## src/rtl/pgr_fft_ctrl_mc.sv

```systemverilog
// Multi-channel FFT frame controller: per-channel length/mode config, frame sequencing IDLE/CFG/LOAD/CALC/OUT.
// Optional macro FFT_CTRL_LEN_CHK_EN adds beat-count length checking and the len_err output.
`timescale 1ns/1ps
module pgr_fft_ctrl_mc #(
    parameter int NUM_CH     = 2,
    parameter int LEN_WIDTH  = 16,
    parameter int FFT_LENGTH = 1024,
    parameter int FFT_MODE   = 0,
    localparam int CH_W      = (NUM_CH > 1) ? $clog2(NUM_CH) : 1
) (
    input  logic                 clk,
    input  logic                 rst,
    input  logic                 cfg_valid,
    input  logic [23:0]          cfg_data,
    output logic                 cfg_ready,
    input  logic                 s_axi_valid,
    input  logic                 s_axi_last,
    input  logic [CH_W-1:0]      s_axi_tid,
    output logic                 s_axi_ready,
    output logic                 dft_mode,
    output logic [LEN_WIDTH-1:0] dft_length,
    output logic [3:0]           fft_lev_limit,
    output logic [CH_W-1:0]      fft_ch,
    input  logic                 fft_cdone,
    input  logic                 fft_odone,
    output logic                 fft_idone,
    output logic                 busy
`ifdef FFT_CTRL_LEN_CHK_EN
    ,output logic                len_err
`endif
);

    typedef enum logic [4:0] {
        S_IDLE = 5'b00001,
        S_CFG  = 5'b00010,
        S_LOAD = 5'b00100,
        S_CALC = 5'b01000,
        S_OUT  = 5'b10000
    } state_t;

    // floor(log2(len)) clamped to 3..15; a zero length stands for 2^LEN_WIDTH
    function automatic logic [3:0] lev_of(input logic [LEN_WIDTH-1:0] len);
        int msb;
        msb = LEN_WIDTH;
        for (int i = 0; i < LEN_WIDTH; i++) begin
            if (len[i]) msb = i;
        end
        if (msb < 3)  msb = 3;
        if (msb > 15) msb = 15;
        return 4'(msb);
    endfunction

    localparam logic [LEN_WIDTH-1:0] RST_LEN  = LEN_WIDTH'(FFT_LENGTH);
    localparam logic                 RST_MODE = (FFT_MODE != 0);
    localparam logic [3:0]           RST_LEV  = lev_of(RST_LEN);

    state_t                 state_q, state_d;
    logic [LEN_WIDTH-1:0]   cfg_len_q  [NUM_CH];
    logic [LEN_WIDTH-1:0]   cfg_len_d  [NUM_CH];
    logic                   cfg_mode_q [NUM_CH];
    logic                   cfg_mode_d [NUM_CH];
    logic [LEN_WIDTH-1:0]   len_q, len_d;
    logic                   mode_q, mode_d;
    logic [3:0]             lev_q, lev_d;
    logic [CH_W-1:0]        ch_q, ch_d;
    logic [LEN_WIDTH:0]     cnt_q, cnt_d;
    logic                   cfg_ready_q, cfg_ready_d;
    logic                   s_ready_q, s_ready_d;
    logic                   idone_q, idone_d;
    logic                   busy_q, busy_d;
    logic                   beat_acc;
    logic [CH_W-1:0]        tid_sel;
    logic [5:0]             cfg_idx;
`ifdef FFT_CTRL_LEN_CHK_EN
    logic                   err_q, err_d;
    logic [LEN_WIDTH+1:0]   cnt_nxt;
    logic [LEN_WIDTH+1:0]   limit;
`endif

    logic unused_cfg_bits;
    assign unused_cfg_bits = ^cfg_data;

    always_comb begin
        state_d    = state_q;
        cfg_len_d  = cfg_len_q;
        cfg_mode_d = cfg_mode_q;
        len_d      = len_q;
        mode_d     = mode_q;
        lev_d      = lev_q;
        ch_d       = ch_q;
        cnt_d      = cnt_q;
        idone_d    = 1'b0;
        beat_acc   = s_axi_valid & s_ready_q;
        tid_sel    = (32'(s_axi_tid) < NUM_CH) ? s_axi_tid : '0;
        cfg_idx    = cfg_data[22:17];
`ifdef FFT_CTRL_LEN_CHK_EN
        err_d      = 1'b0;
        cnt_nxt    = {1'b0, cnt_q} + 1'b1;
        limit      = (len_q == '0) ? (LEN_WIDTH+2)'(1) << LEN_WIDTH : {2'b00, len_q};
`endif
        case (state_q)
            S_IDLE: begin
                if (s_axi_valid) begin
                    state_d = S_LOAD;
                    len_d   = cfg_len_q[tid_sel];
                    mode_d  = cfg_mode_q[tid_sel];
                    lev_d   = lev_of(cfg_len_q[tid_sel]);
                    ch_d    = tid_sel;
                    cnt_d   = '0;
                end else if (cfg_valid) begin
                    state_d = S_CFG;
                end
            end
            S_CFG: begin
                if (cfg_valid && cfg_ready_q && (32'(cfg_idx) < NUM_CH)) begin
                    cfg_len_d[cfg_idx[CH_W-1:0]]  = cfg_data[LEN_WIDTH-1:0];
                    cfg_mode_d[cfg_idx[CH_W-1:0]] = cfg_data[16];
                end
                state_d = S_IDLE;
            end
            S_LOAD: begin
                if (beat_acc) begin
                    if (cnt_q != '1) cnt_d = cnt_q + 1'b1;
                    if (s_axi_last) begin
                        state_d = S_CALC;
                        idone_d = 1'b1;
`ifdef FFT_CTRL_LEN_CHK_EN
                        err_d   = (cnt_nxt != limit);
                    end else if (cnt_nxt == limit) begin
                        // frame reached its configured length without last: truncate
                        state_d = S_CALC;
                        idone_d = 1'b1;
                        err_d   = 1'b1;
`endif
                    end
                end
            end
            S_CALC: if (fft_cdone) state_d = S_OUT;
            S_OUT:  if (fft_odone) state_d = S_IDLE;
            default: state_d = S_IDLE;
        endcase
        cfg_ready_d = (state_d == S_CFG);
        s_ready_d   = (state_d == S_LOAD);
        busy_d      = (state_d == S_LOAD) || (state_d == S_CALC) || (state_d == S_OUT);
    end

    always_ff @(posedge clk) begin
        if (rst) begin
            state_q     <= S_IDLE;
            for (int i = 0; i < NUM_CH; i++) begin
                cfg_len_q[i]  <= RST_LEN;
                cfg_mode_q[i] <= RST_MODE;
            end
            len_q       <= RST_LEN;
            mode_q      <= RST_MODE;
            lev_q       <= RST_LEV;
            ch_q        <= '0;
            cnt_q       <= '0;
            cfg_ready_q <= 1'b0;
            s_ready_q   <= 1'b0;
            idone_q     <= 1'b0;
            busy_q      <= 1'b0;
`ifdef FFT_CTRL_LEN_CHK_EN
            err_q       <= 1'b0;
`endif
        end else begin
            state_q     <= state_d;
            cfg_len_q   <= cfg_len_d;
            cfg_mode_q  <= cfg_mode_d;
            len_q       <= len_d;
            mode_q      <= mode_d;
            lev_q       <= lev_d;
            ch_q        <= ch_d;
            cnt_q       <= cnt_d;
            cfg_ready_q <= cfg_ready_d;
            s_ready_q   <= s_ready_d;
            idone_q     <= idone_d;
            busy_q      <= busy_d;
`ifdef FFT_CTRL_LEN_CHK_EN
            err_q       <= err_d;
`endif
        end
    end

    assign cfg_ready     = cfg_ready_q;
    assign s_axi_ready   = s_ready_q;
    assign dft_mode      = mode_q;
    assign dft_length    = len_q;
    assign fft_lev_limit = lev_q;
    assign fft_ch        = ch_q;
    assign fft_idone     = idone_q;
    assign busy          = busy_q;
`ifdef FFT_CTRL_LEN_CHK_EN
    assign len_err       = err_q;
`endif

endmodule
```

## config.mk

```make
export PLATFORM = asap7
export DESIGN_NAME = pgr_fft_ctrl_mc
export DESIGN_NICKNAME = d
export VERILOG_FILES = /design/src/rtl/pgr_fft_ctrl_mc.sv
export SDC_FILE = /design/constraint.sdc
export NUM_CORES = 1
export LEC_CHECK = 0
export BUFFER_PORTS_ARGS = -buffer_cell BUFx2_ASAP7_75t_R
export CAP_MARGIN = 25
export CORE_MARGIN = 1
export CORE_UTILIZATION = 33
export CORNER = WC
export CTS_CLUSTER_DIAMETER = 15
export DETAILED_ROUTE_END_ITERATION = 8
export SLEW_MARGIN = 20
export SYNTH_ARGS = -nofsm -noshare
export SYNTH_HDL_FRONTEND = slang
export SYNTH_SLANG_ARGS = --single-unit
```

## constraint.sdc

```tcl
# times in ps, capacitances in fF
create_clock -name clk -period 520 [get_ports clk]
set_input_delay 26 -clock clk [delete_from_list [all_inputs] [get_ports clk]]
set_output_delay 26 -clock clk [all_outputs]
set_load 1 [all_outputs]
```

# [Word-level counts from Yosys, hierarchy flattened]
# Cells that the tools add are included.
[word_totals] register_bits=65 input_bits=32 out_inout_bits=26 elab_cells=83
[op_classes] order_cmp=6 n_eq_ne=9 n_mux=42 bitwise_logic=5 n_reduce_logical=8
[ops] cell="2-to-1 mux 32 bit" count=20
[ops] cell="2-to-1 mux 16 bit" count=4
[ops] cell="2-to-1 mux 5 bit" count=7
[ops] cell="bitwise mux 32 bit" count=1
[ops] cell="> comparator 32 x 5 -> 1 bit, second input constant" count=1
[ops] cell="< comparator 32 x 3 -> 1 bit, second input constant" count=1
[ops] cell="case mux 5 bit (4 select lines)" count=1
[ops] cell="demux 16 bit (select 1 bit)" count=1
[ops] cell="equality test 5 x 2 -> 1 bit, second input constant" count=2
[ops] cell="equality test 5 x 3 -> 1 bit, second input constant" count=2
[ops] cell="equality test 5 x 4 -> 1 bit, second input constant" count=2
[ops] cell="equality test 5 bit, second input constant" count=2
[ops] cell="< comparator 6 x 2 -> 1 bit, second input constant" count=1
[ops] cell="equality test 5 x 1 -> 1 bit, second input constant" count=1
[ops] cell="2-to-1 mux 1 bit" count=5
[ops] cell="greater-or-equal comparator 2 bit, second input constant" count=2
[ops] cell="2-to-1 mux 4 bit" count=1
[ops] cell="inverter 1 -> 2 bit" count=2
[ops] cell="AND reduction 2 bit" count=2
[ops] cell="logical AND 1 bit" count=3
[ops] cell="OR reduction 3 bit" count=1
[ops] cell="bitwise mux 2 bit" count=1
[ops] cell="logical OR 1 bit" count=2
[ops] cell="< comparator 2 x 1 -> 1 bit, second input constant" count=1
[ops] cell="other kinds (3)" count=4

# [Longest topological paths before layout]
# Gate-level depths: netlist of the first run.
[logic_depth] ltp_word=28 ltp_mapped=9 depth_no_buf=6

# [Worst setup path before layout of the first run]
# No wires, ideal clock.
[synth_timing] path_type="register to register" start="register state_q[4]" end="register cfg_len_q[19] in the netlist's numbering" setup_time_ps=26.8 arrival_ps=421.9 required_time_ps=493.2 path_slack_ps=71.3 path_stages_with_launch=10 n_path_buf=3 period_less_slack_ps=448.7 cell_sequence="DFFHQNx1 AND4x1 INVx1 OR5x1 OR2x2 BUFx12f BUFx12f NAND2x1 OA211x2 BUFx6f"
[synth_between] elab_chain_len=2
[synth_lines] element="start: declaration" line_no="57" source="state_t state_q, state_d;"
[synth_lines] element="start signal: assignment" line_no="167" source="state_q <= state_d;"
[synth_lines] element="equality test 5 x 2 -> 1 bit" line_no="101" source="case (state_q)"
[synth_lines] element="AND reduction 2 bit (no source line)"
[synth_lines] element="end signal: assignment" line_no="168" source="cfg_len_q <= cfg_len_d;"
[synth_lines] element="end: declaration" line_no="58" source="logic [LEN_WIDTH-1:0] cfg_len_q [NUM_CH];"
# Every way passes these cells.
# A chain may end at the register's enable or synchronous reset.

# [Worst setup path after layout of the first run]
[layout_timing] start="register cfg_ready_q (netlist: cfg_ready)" end="register cfg_len_q[2] in the netlist's numbering"
[layout_between] elab_chain_len=3
[layout_lines] element="start: declaration" line_no="67" source="logic cfg_ready_q, cfg_ready_d;"
[layout_lines] element="start signal: assignment" line_no="175" source="cfg_ready_q <= cfg_ready_d;"
[layout_lines] element="logical AND 1 bit (2 in a row)" line_no="115" source="if (cfg_valid && cfg_ready_q && (32'(cfg_idx) < NUM_CH)) begin"
[layout_lines] element="AND reduction 2 bit (no source line)"
# Every way passes these cells.

==> results_dict.tcl, run 1 <==
set metrics [dict create \
    clk_pin_slew_ps 32 \
    ant_nets 0 \
    nNetsFinal 454 \
    wl_m3_um 419 \
    crit_path_end_kind "flop" \
    leakagePower_uw 0.675 \
    ys_seq_area_share_pct 35.9 \
    vias 3227 \
    ys_warn_count 1 \
    core_area_um2 151 \
    cellInternalPower_uw 190 \
    period_share_pct 90.2 \
    grt_pass1_wl_um 1480 \
    n_antenna_cell 0 \
    comb_power_share_pct 17.2 \
    hold_path_class "in2reg" \
    startpoint_type "flop" \
    worst-path-stages 6 \
    p_sw_share_pct 25.0 \
    cts_tree "built" \
    r2r-end "cfg_len_q[2]" \
    cts_buffers 9 \
    max_freq_mhz 2130 \
    die_w_um 14.5 \
    place_inst 477 \
    wl_per_cell_um 1.77 \
    synthCells 390 \
    async_reset_ff_share_pct 0 \
    p_clk_share_pct 34.3 \
    reg2reg_depth 6 \
    layout.cells.non_filler 517 \
    worstSkewPairLatency_ps 90 \
    layout-drive-gt1-share_pct 45.0 \
    post_cts_resized 0 \
    utilization_pct 35.4 \
    final_max_slew_viol_count 0 \
    dp_hpwl_um 679 \
    grt_setup_unrepaired "false" \
    synth.distinct_cells 27 \
    start_util_pct 33.9 \
    die_y_um 14.5 \
    drt_iter0_markers 76 \
    seq_power_share_pct 48.6 \
    crit_chain "OR4x1 -> OR5x1 -> OR2x2 -> BUFx3 -> NAND2x1 -> OA211x2" \
    areaGrowthSynthToFinish_pct 4.39 \
    max_slew_margin_pct 31.8 \
    synth_nets 422 \
    hold_violations 0 \
    fp.dieArea_um2 209 \
    gp_congestion 0.533 \
    setup_tns_ps 0 \
    ioPinCount 58 \
    slowest_delay_ps 102 \
    drt_pass1_iterations 4 \
    overflow 0 \
    critPathTopFamily "simple AND/OR/NAND/NOR gates" \
    track_usage_pct 5.53 \
    setup_viol 0 \
    required_ps 590 \
    outcome "finished clean" \
    drcViolationCount 0 \
    r2r-start "cfg_ready" \
    endpoint "cfg_len_q[2]" \
    critPathSlowestCell "DFFHQNx1" \
    postRouteWirelength_um 913 \
    fin_crit_ps 469 \
    grt_pass1_vias 3153 \
    root_buffer "BUFx4" \
    grt_max_degree 51 \
    netSwitchingPower_uw 63.4 \
    finClkSkew_ps 6.05 \
    cts_sinks 63 \
    maxCapViolations 0 \
    worst-path-max-fanout 14 \
    crit_buf_inv 1 \
    rows 45 \
    dominantRegCellSynth "DFFHQNx1" \
    min-delay-start "cfg_data[10]" \
    ys_ff_latch 63 \
    peakVddDrop_uv 1170 \
    crit_type "reg2reg" \
    p_per_area_mw_per_mm2 4750 \
    ff2ff_setup_slack_ps 51 \
    htree_levels 3 \
    syn_area_um2 51.2 \
    worstPathArrival_ps 538 \
    vias_per_cell 6.24 \
    tightest_slew_ps 218 \
    port_buffers 56 \
    wl_m2_um 386 \
    clockBufferDepth 2 \
    crit_start "cfg_ready" \
    syn_area_per_cell_um2 0.131 \
    routed-wl-m4_um 61 \
]
registers in the layout, summed over array words and instances, names as in the netlist:
signal,count
fft_idone,1
fft_ch,1
state_q,3
s_axi_ready,1
cfg_ready,1
dft_mode,1
cfg_len_q,32
cfg_mode_q,2
fft_lev_limit,4
busy,1
dft_length,16
placed cells by master, fill, tap and decap left out, drive strengths merged:
master and instances:
OA21 5, DFFHQN 63, AND4 4, OR4 2, AOI211 7, NOR2 4, NAND2 51, AOI21 6
INV 39, OAI21 5, AO32 3, OR2 9, OA211 47, BUF 103, OR5 1, AND3 16
AO21 29, AND2 22, AO211 1, OR3 5, AND5 5
Yosys cell counts, types with 4 or more instances:
cell type / n / area [um2]
OA21x2: 5 / 0.510
NOR2x1: 4 / 0.350
OR3x1: 5 / 0.437
AND3x1: 16 / 1.40
BUFx12f: 8 / 2.10
NAND2x1: 51 / 4.46
AOI211x1: 7 / 1.22
AND2x2: 22 / 1.92
INVx1: 36 / 1.57
OA211x2: 47 / 5.48
BUFx6f: 32 / 4.67
AOI21x1: 6 / 0.700
AO21x1: 29 / 2.54
AND5x1: 5 / 0.583
DFFHQNx1: 63 / 18.4
BUFx2: 22 / 1.60
OAI21x1: 5 / 0.583
OR2x2: 9 / 0.787
BUFx3: 4 / 0.350
metal layers:
layer | share of wire [%] | up-vias | GRT usage (%)
M1 | - | 1347 | -
M2 | 42 | 1715 | 12.2
M3 | 46 | 126 | 10.4
M4 | 6.7 | 39 | 1.89
M5 | 4.9 | 0 | 2.69
M6 | 0 | 0 | 0
M7 | 0 | - | 0
worst min path at each step:
stage | slack, ps | to | cells after the start
after floorplan | 20 | state_q[0] | 1
final | 5 | cfg_len_q[10] | 3
after detailed placement | 52 | state_q[0] | 2
after global placement | 53 | state_q[0] | 2
after global routing | 0.2 | state_q[3] | 4
after CTS | 2 | state_q[3] | 4
tightest hold or removal path, stage by stage:
cell	delay (ps)
BUFx2	21
OR3x1	20
AO21x1	25
stage by stage:
stage	setup slack (ps)	total power [uW]	area [um2]	hold WS, ps
2_1_floorplan	71.3	160	51.2	20.1
3_3_place_gp	63.6	169	49.9	52.5
3_5_place_dp	55.1	169	49.9	52.1
4_1_cts	51.7	256	53.4	1.70
5_1_grt	35.5	263	53.4	0.192
6_report	51.2	254	53.4	5.10
repair_timing:
item	4_1_cts	5_1_grt
endpoints found under the hold margin	45	0
setup buffers	0	0
hold buffers	24	0
area by class of cell:
type / instances / area, um2
flip-flops and latches: 63 / 18.4
multi-input cells: 222 / 22.3
clock buffers: 15 / 1.75
repair buffers: 88 / 6.60
inverters: 38 / 1.71
clock inverters: 1 / 0.0729
well taps: 90 / 2.62
fillers: 740 / 97.5
logic make-up after synthesis:
logic type / after synthesis / synth area share [%]
compound gates: 103 / 22.7
buf+inv: 105 / 20.5
flops: 63 / 35.9
simple gates: 119 / 20.9
power groups by stage:
stage                     Clock, uW  Combinational (uW)  Sequential (uW)
final                          87.0                43.6              123
after global routing           92.2                46.7              124
after CTS                      88.2                44.3              123
after detailed placement          0                41.6              128
after global placement            0                41.5              128
after floorplan                   0                32.5              127
No activity file was read; power rests on OpenSTA's default activity.
==> run 2: changes to the inputs <==
Settings changed: CORE_ASPECT_RATIO set to 1.25.
==> run 2 against run 1 <==
  * Setup slack worse by 2.7 ps
  * Combinational power about the same
  * Die area up 0.15%
  * Register-to-register slack worse by 3 ps
  * Sequential power about the same
  * Utilization up 0.21 points
  * Flip-flop and latch count unchanged
  * Global-route usage down 0.25 points
  * Critical path type unchanged
==> results_dict.tcl, run 2 (same netlist as run 1, synthesis figures left out) <==
set metrics [dict create \
    cts_tree "built" \
    worstSkewPairLatency_ps 90 \
    drt_iter0_markers 64 \
    final_max_slew_viol_count 0 \
    slowest_delay_ps 101 \
    port_buffers 56 \
    die_w_um 13.1 \
    max_slew_margin_pct 27.2 \
    crit_chain "AND4x1 -> INVx1 -> OR5x1 -> OR2x2 -> BUFx2 -> NAND2x1 -> OA211x2" \
    gp_congestion 0.513 \
    critPathSlowestCell "DFFHQNx1" \
    maxCapViolations 0 \
    outcome "finished clean" \
    rows 51 \
    grt_max_degree 51 \
    setup_tns_ps 0 \
    final_cell_mix "BUFx2, DFFHQNx1, NAND2x1" \
    comb_power_share_pct 16.2 \
    vias_per_cell 5.98 \
    cts_buffers 9 \
    startpoint_type "flop" \
    grt_setup_unrepaired "false" \
    die_y_um 15.9 \
    postRouteWirelength_um 871 \
    ioPinCount 58 \
    fp.dieArea_um2 209 \
    largest-register "cfg_len_q" \
    min_to "cfg_len_q[26]" \
    wl_per_cell_um 1.64 \
    mostFrequentLayoutCell "BUFx2" \
    nNetsFinal 456 \
    drcViolationCount 0 \
    critPathTopFamily "simple AND/OR/NAND/NOR gates" \
    seq_power_share_pct 46.1 \
    cts_sinks 63 \
    crit_path_end_kind "flop" \
    crit_type "reg2reg" \
    htree_levels 3 \
    finClkSkew_ps 6.26 \
    cellInternalPower_uw 205 \
    utilization_pct 35.6 \
    core_area_um2 152 \
    grt_pass1_wl_um 1410 \
    holdPathStages 3 \
    crit_buf_inv 2 \
    netSwitchingPower_uw 61.6 \
    leakagePower_uw 0.689 \
    r2r-end "cfg_len_q[1]" \
    required_ps 590 \
    worstPathArrival_ps 541 \
    layout.cells.non_filler 530 \
    post_cts_resized 0 \
    clockBufferDepth 2 \
    largest_reg_flops 32 \
    fin_crit_ps 472 \
    ff2ff_setup_slack_ps 48 \
    drt_pass1_iterations 3 \
    root_buffer "BUFx4" \
    start_util_pct 33.6 \
    track_usage_pct 5.28 \
    reg2reg_depth 7 \
    place_inst 489 \
    clk_pin_slew_ps 31 \
    tightest_slew_ps 233 \
    hold_path_class "in2reg" \
    final.fill_count 790 \
    p_sw_share_pct 23.0 \
    r2r-start "state_q[4]" \
    layout-drive-gt1-share_pct 45.1 \
    max_freq_mhz 2120 \
    dp_hpwl_um 669 \
    p_per_area_mw_per_mm2 4930 \
    areaGrowthSynthToFinish_pct 6.07 \
    setup_viol 0 \
    postCtsSetupBuffers 0 \
    n_antenna_cell 0 \
    worst-path-max-fanout 12 \
    ant_nets 0 \
    p_clk_share_pct 37.7 \
    peakVddDrop_uv 2810 \
    vias 3168 \
    grt_pass1_vias 3040 \
    overflow 0 \
    period_share_pct 90.7 \
    postCtsHoldBufs 24 \
    min-delay-start "cfg_data[17]" \
    hold_violations 0 \
]
[run 2: cell type report]
class | count | area (um2) | area share (%)
inverter | 38 | 1.71 | 3.14
clock buffer | 15 | 2.16 | 3.97
sequential | 63 | 18.4 | 33.8
multi-input combinational | 222 | 22.3 | 41.1
timing repair buffer | 90 | 6.78 | 12.5
tap | 102 | 2.97 | 5.48
[run 2: metrics by stage]
| step | power [uW] | hold slack, ps | area (um2) | setup slack [ps] |
|---|---|---|---|---|
| finish | 268 | 6.94 | 54.3 | 48.5 |
| global route | 276 | 3.08 | 54.3 | 29.7 |
| CTS | 269 | 0.243 | 54.2 | 48.6 |
| detailed placement | 169 | 53.0 | 50.2 | 49.1 |
| global placement | 168 | 51.6 | 50.2 | 55.4 |
| floorplan | 160 | 20.1 | 51.2 | 71.3 |
[run 2: worst max-delay path by stage]
stage | start | to | slack, ps | cells past startpoint
finish | state_q[4] | cfg_len_q[1] | 48 | 7
global route | state_q[4] | cfg_len_q[7] | 30 | 7
CTS | state_q[4] | cfg_len_q[0] | 49 | 7
detailed placement | state_q[4] | cfg_len_q[1] | 49 | 7
global placement | state_q[4] | cfg_len_q[1] | 55 | 7
floorplan | state_q[4] | cfg_len_q[19] | 71 | 9
[run 2: per-layer routing]
metal / global-route usage (%) / vias to the layer above / routed length [um]
M3: 10.3 / 106 / 416
M7: 0 / - / 0
M6: 0 / 0 / 0
M4: 2.12 / 37 / 48
M5: 2.37 / 0 / 39
M1: - / 1350 / -
M2: 11.1 / 1675 / 366
[run 2: worst min-delay path, stage by stage]
cell    delay (ps)
BUFx2           22
OR3x1           22
AO21x1          24
[run 2: power by group through the flow]
stage	combinational [uW]	sequential, uW	clock, uW
global route	46.3	124	106
global placement	40.7	128	0
detailed placement	41.2	128	0
finish	43.3	123	101
floorplan	32.5	127	0
CTS	43.8	123	102
==> run 3: changes to the inputs <==
Settings changed: ABC_CLOCK_PERIOD_IN_PS set to 520, PLACE_DENSITY set to 0.52.
==> run 3 against run 2 <==
  * Sequential power hardly changed
  * First-iteration DRC count is 22% lower
  * Clock-buffer cell count stayed put
  * Final area is 0.38% lower
  * Total power is 0.16% higher
  * Clock power hardly changed
  * Via count is 2.3% higher
  * Combinational power hardly changed
  * Largest power group unchanged
==> results_dict.tcl, run 3 (same netlist as run 1, synthesis figures left out) <==
set metrics [dict create \
    outcome "finished clean" \
    n_antenna_cell 0 \
    critPathTopFamily "simple AND/OR/NAND/NOR gates" \
    largest-register "cfg_len_q" \
    ant_nets 0 \
    wl_m2_um 391 \
    overflow 0 \
    rows 51 \
    setup_tns_ps 0 \
    vias 3240 \
    holdWs_ps 6.91 \
    grt_pass1_vias 3139 \
    comb_power_share_pct 16.2 \
    worstPathArrival_ps 532 \
    gp_congestion 0.525 \
    slowest_delay_ps 102 \
    required_ps 590 \
    core_area_um2 152 \
    min_to "cfg_len_q[10]" \
    htree_levels 3 \
    crit_start "state_q[4]" \
    postRouteWirelength_um 903 \
    peakVddDrop_uv 1960 \
    wl_m3_um 417 \
    grt_setup_unrepaired "false" \
    worstSkewPairLatency_ps 91 \
    grt_pass1_wl_um 1480 \
    critPathSlowestCell "DFFHQNx1" \
    finClkSkew_ps 6.68 \
    cellInternalPower_uw 205 \
    vias_per_cell 6.14 \
    max_slew_margin_pct 26.5 \
    drcViolationCount 0 \
    largest_reg_flops 32 \
    reg2reg_depth 7 \
    final_cell_mix "BUFx2, DFFHQNx1, NAND2x1" \
    cts_buffers 9 \
    maxCapViolations 0 \
    crit_chain "AND4x1 -> INVx1 -> OR5x1 -> OR2x2 -> BUFx3 -> NAND2x1 -> OA211x2" \
    setup_viol 0 \
    fp.dieArea_um2 209 \
    fin_crit_ps 463 \
    utilization_pct 35.5 \
    layout-drive-gt1-share_pct 44.8 \
    hold_path_class "in2reg" \
    startpoint_type "flop" \
    ff2ff_setup_slack_ps 57 \
    nNetsFinal 454 \
    post_cts_resized 0 \
    worst-path-max-fanout 11 \
    r2r-start "state_q[4]" \
    cts_tree "built" \
    track_usage_pct 5.55 \
    start_util_pct 33.6 \
    hold_violations 0 \
    p_clk_share_pct 37.8 \
    dp_hpwl_um 676 \
    mostFrequentLayoutCell "BUFx2" \
    die_y_um 15.9 \
    ioPinCount 58 \
    final.fill_count 772 \
    port_buffers 56 \
    holdPathStages 3 \
    clk_pin_slew_ps 32 \
    final_max_slew_viol_count 0 \
    tightest_slew_ps 235 \
    layout.cells.non_filler 528 \
    min-delay-start "cfg_data[10]" \
    p_sw_share_pct 23.2 \
    seq_power_share_pct 46.1 \
    p_per_area_mw_per_mm2 4950 \
    crit_type "reg2reg" \
    die_w_um 13.1 \
    drt_pass1_iterations 2 \
    cts_sinks 63 \
    crit_buf_inv 2 \
    wl_per_cell_um 1.71 \
    grt_max_degree 51 \
    leakagePower_uw 0.684 \
    crit_path_end_kind "flop" \
    netSwitchingPower_uw 62.0 \
    drt_iter0_markers 50 \
    layout_setup_ws_ps 57.2 \
    clockBufferDepth 2 \
    max_freq_mhz 2160 \
    areaGrowthSynthToFinish_pct 5.67 \
    root_buffer "BUFx4" \
    place_worst_setup_slack_ps 55.6 \
    place_inst 488 \
    period_share_pct 89.0 \
    routed-wl-m4_um 52 \
    r2r-end "cfg_len_q[0]" \
]
run 3: tightest hold or removal path, cell delays in order:
cell    delay (ps)
BUFx2           20
OR3x1           21
AO21x1          26
run 3: how the worst max path moves through the flow:
stage,to,slack [ps],cells after the start
after floorplan,cfg_len_q[19],71,9
after global placement,cfg_len_q[1],58,7
after detailed placement,cfg_len_q[1],56,7
after CTS,cfg_len_q[0],53,7
after global routing,cfg_len_q[1],42,7
final,cfg_len_q[0],57,7
run 3: power groups by stage:
| stage | registers [uW] | logic [uW] | clock network (uW) |
|---|---|---|---|
| 2_1_floorplan | 127 | 32.5 | 0 |
| 5_1_grt | 124 | 46.3 | 106 |
| 3_3_place_gp | 128 | 41.2 | 0 |
| 3_5_place_dp | 128 | 41.4 | 0 |
| 4_1_cts | 123 | 44.1 | 102 |
| 6_report | 123 | 43.3 | 101 |
run 3: metrics by stage:
stage | power, uW | instance area (um2)
global route | 276 | 54.1
finish | 268 | 54.1
floorplan | 160 | 51.2
global placement | 169 | 50.1
detailed placement | 169 | 50.1
CTS | 270 | 54.1
run 3: layout make-up:
type	count	area, um2	area share (%)
clock buffer	15	2.16	3.99
inverter	38	1.71	3.15
multi-input combinational	222	22.3	41.2
sequential	63	18.4	34.0
tap	102	2.97	5.50
timing repair buffer	88	6.58	12.2
run 3: per-layer routing:
metal | track usage, % | share of wire [%] | up-vias
M7 | 0 | 0 | -
M6 | 0 | 0 | 0
M5 | 2.27 | 4.5 | 0
M4 | 2.05 | 5.8 | 42
M3 | 10.6 | 46 | 119
M2 | 12.2 | 43 | 1733
M1 | - | - | 1346
run 3: what timing repair did:
action / 4_1_cts / 5_1_grt
hold endpoints to repair: 45 / 0
hold buffers: 25 / 0
setup buffers: 0 / 0
endpoints found under the setup margin: 0 / 0
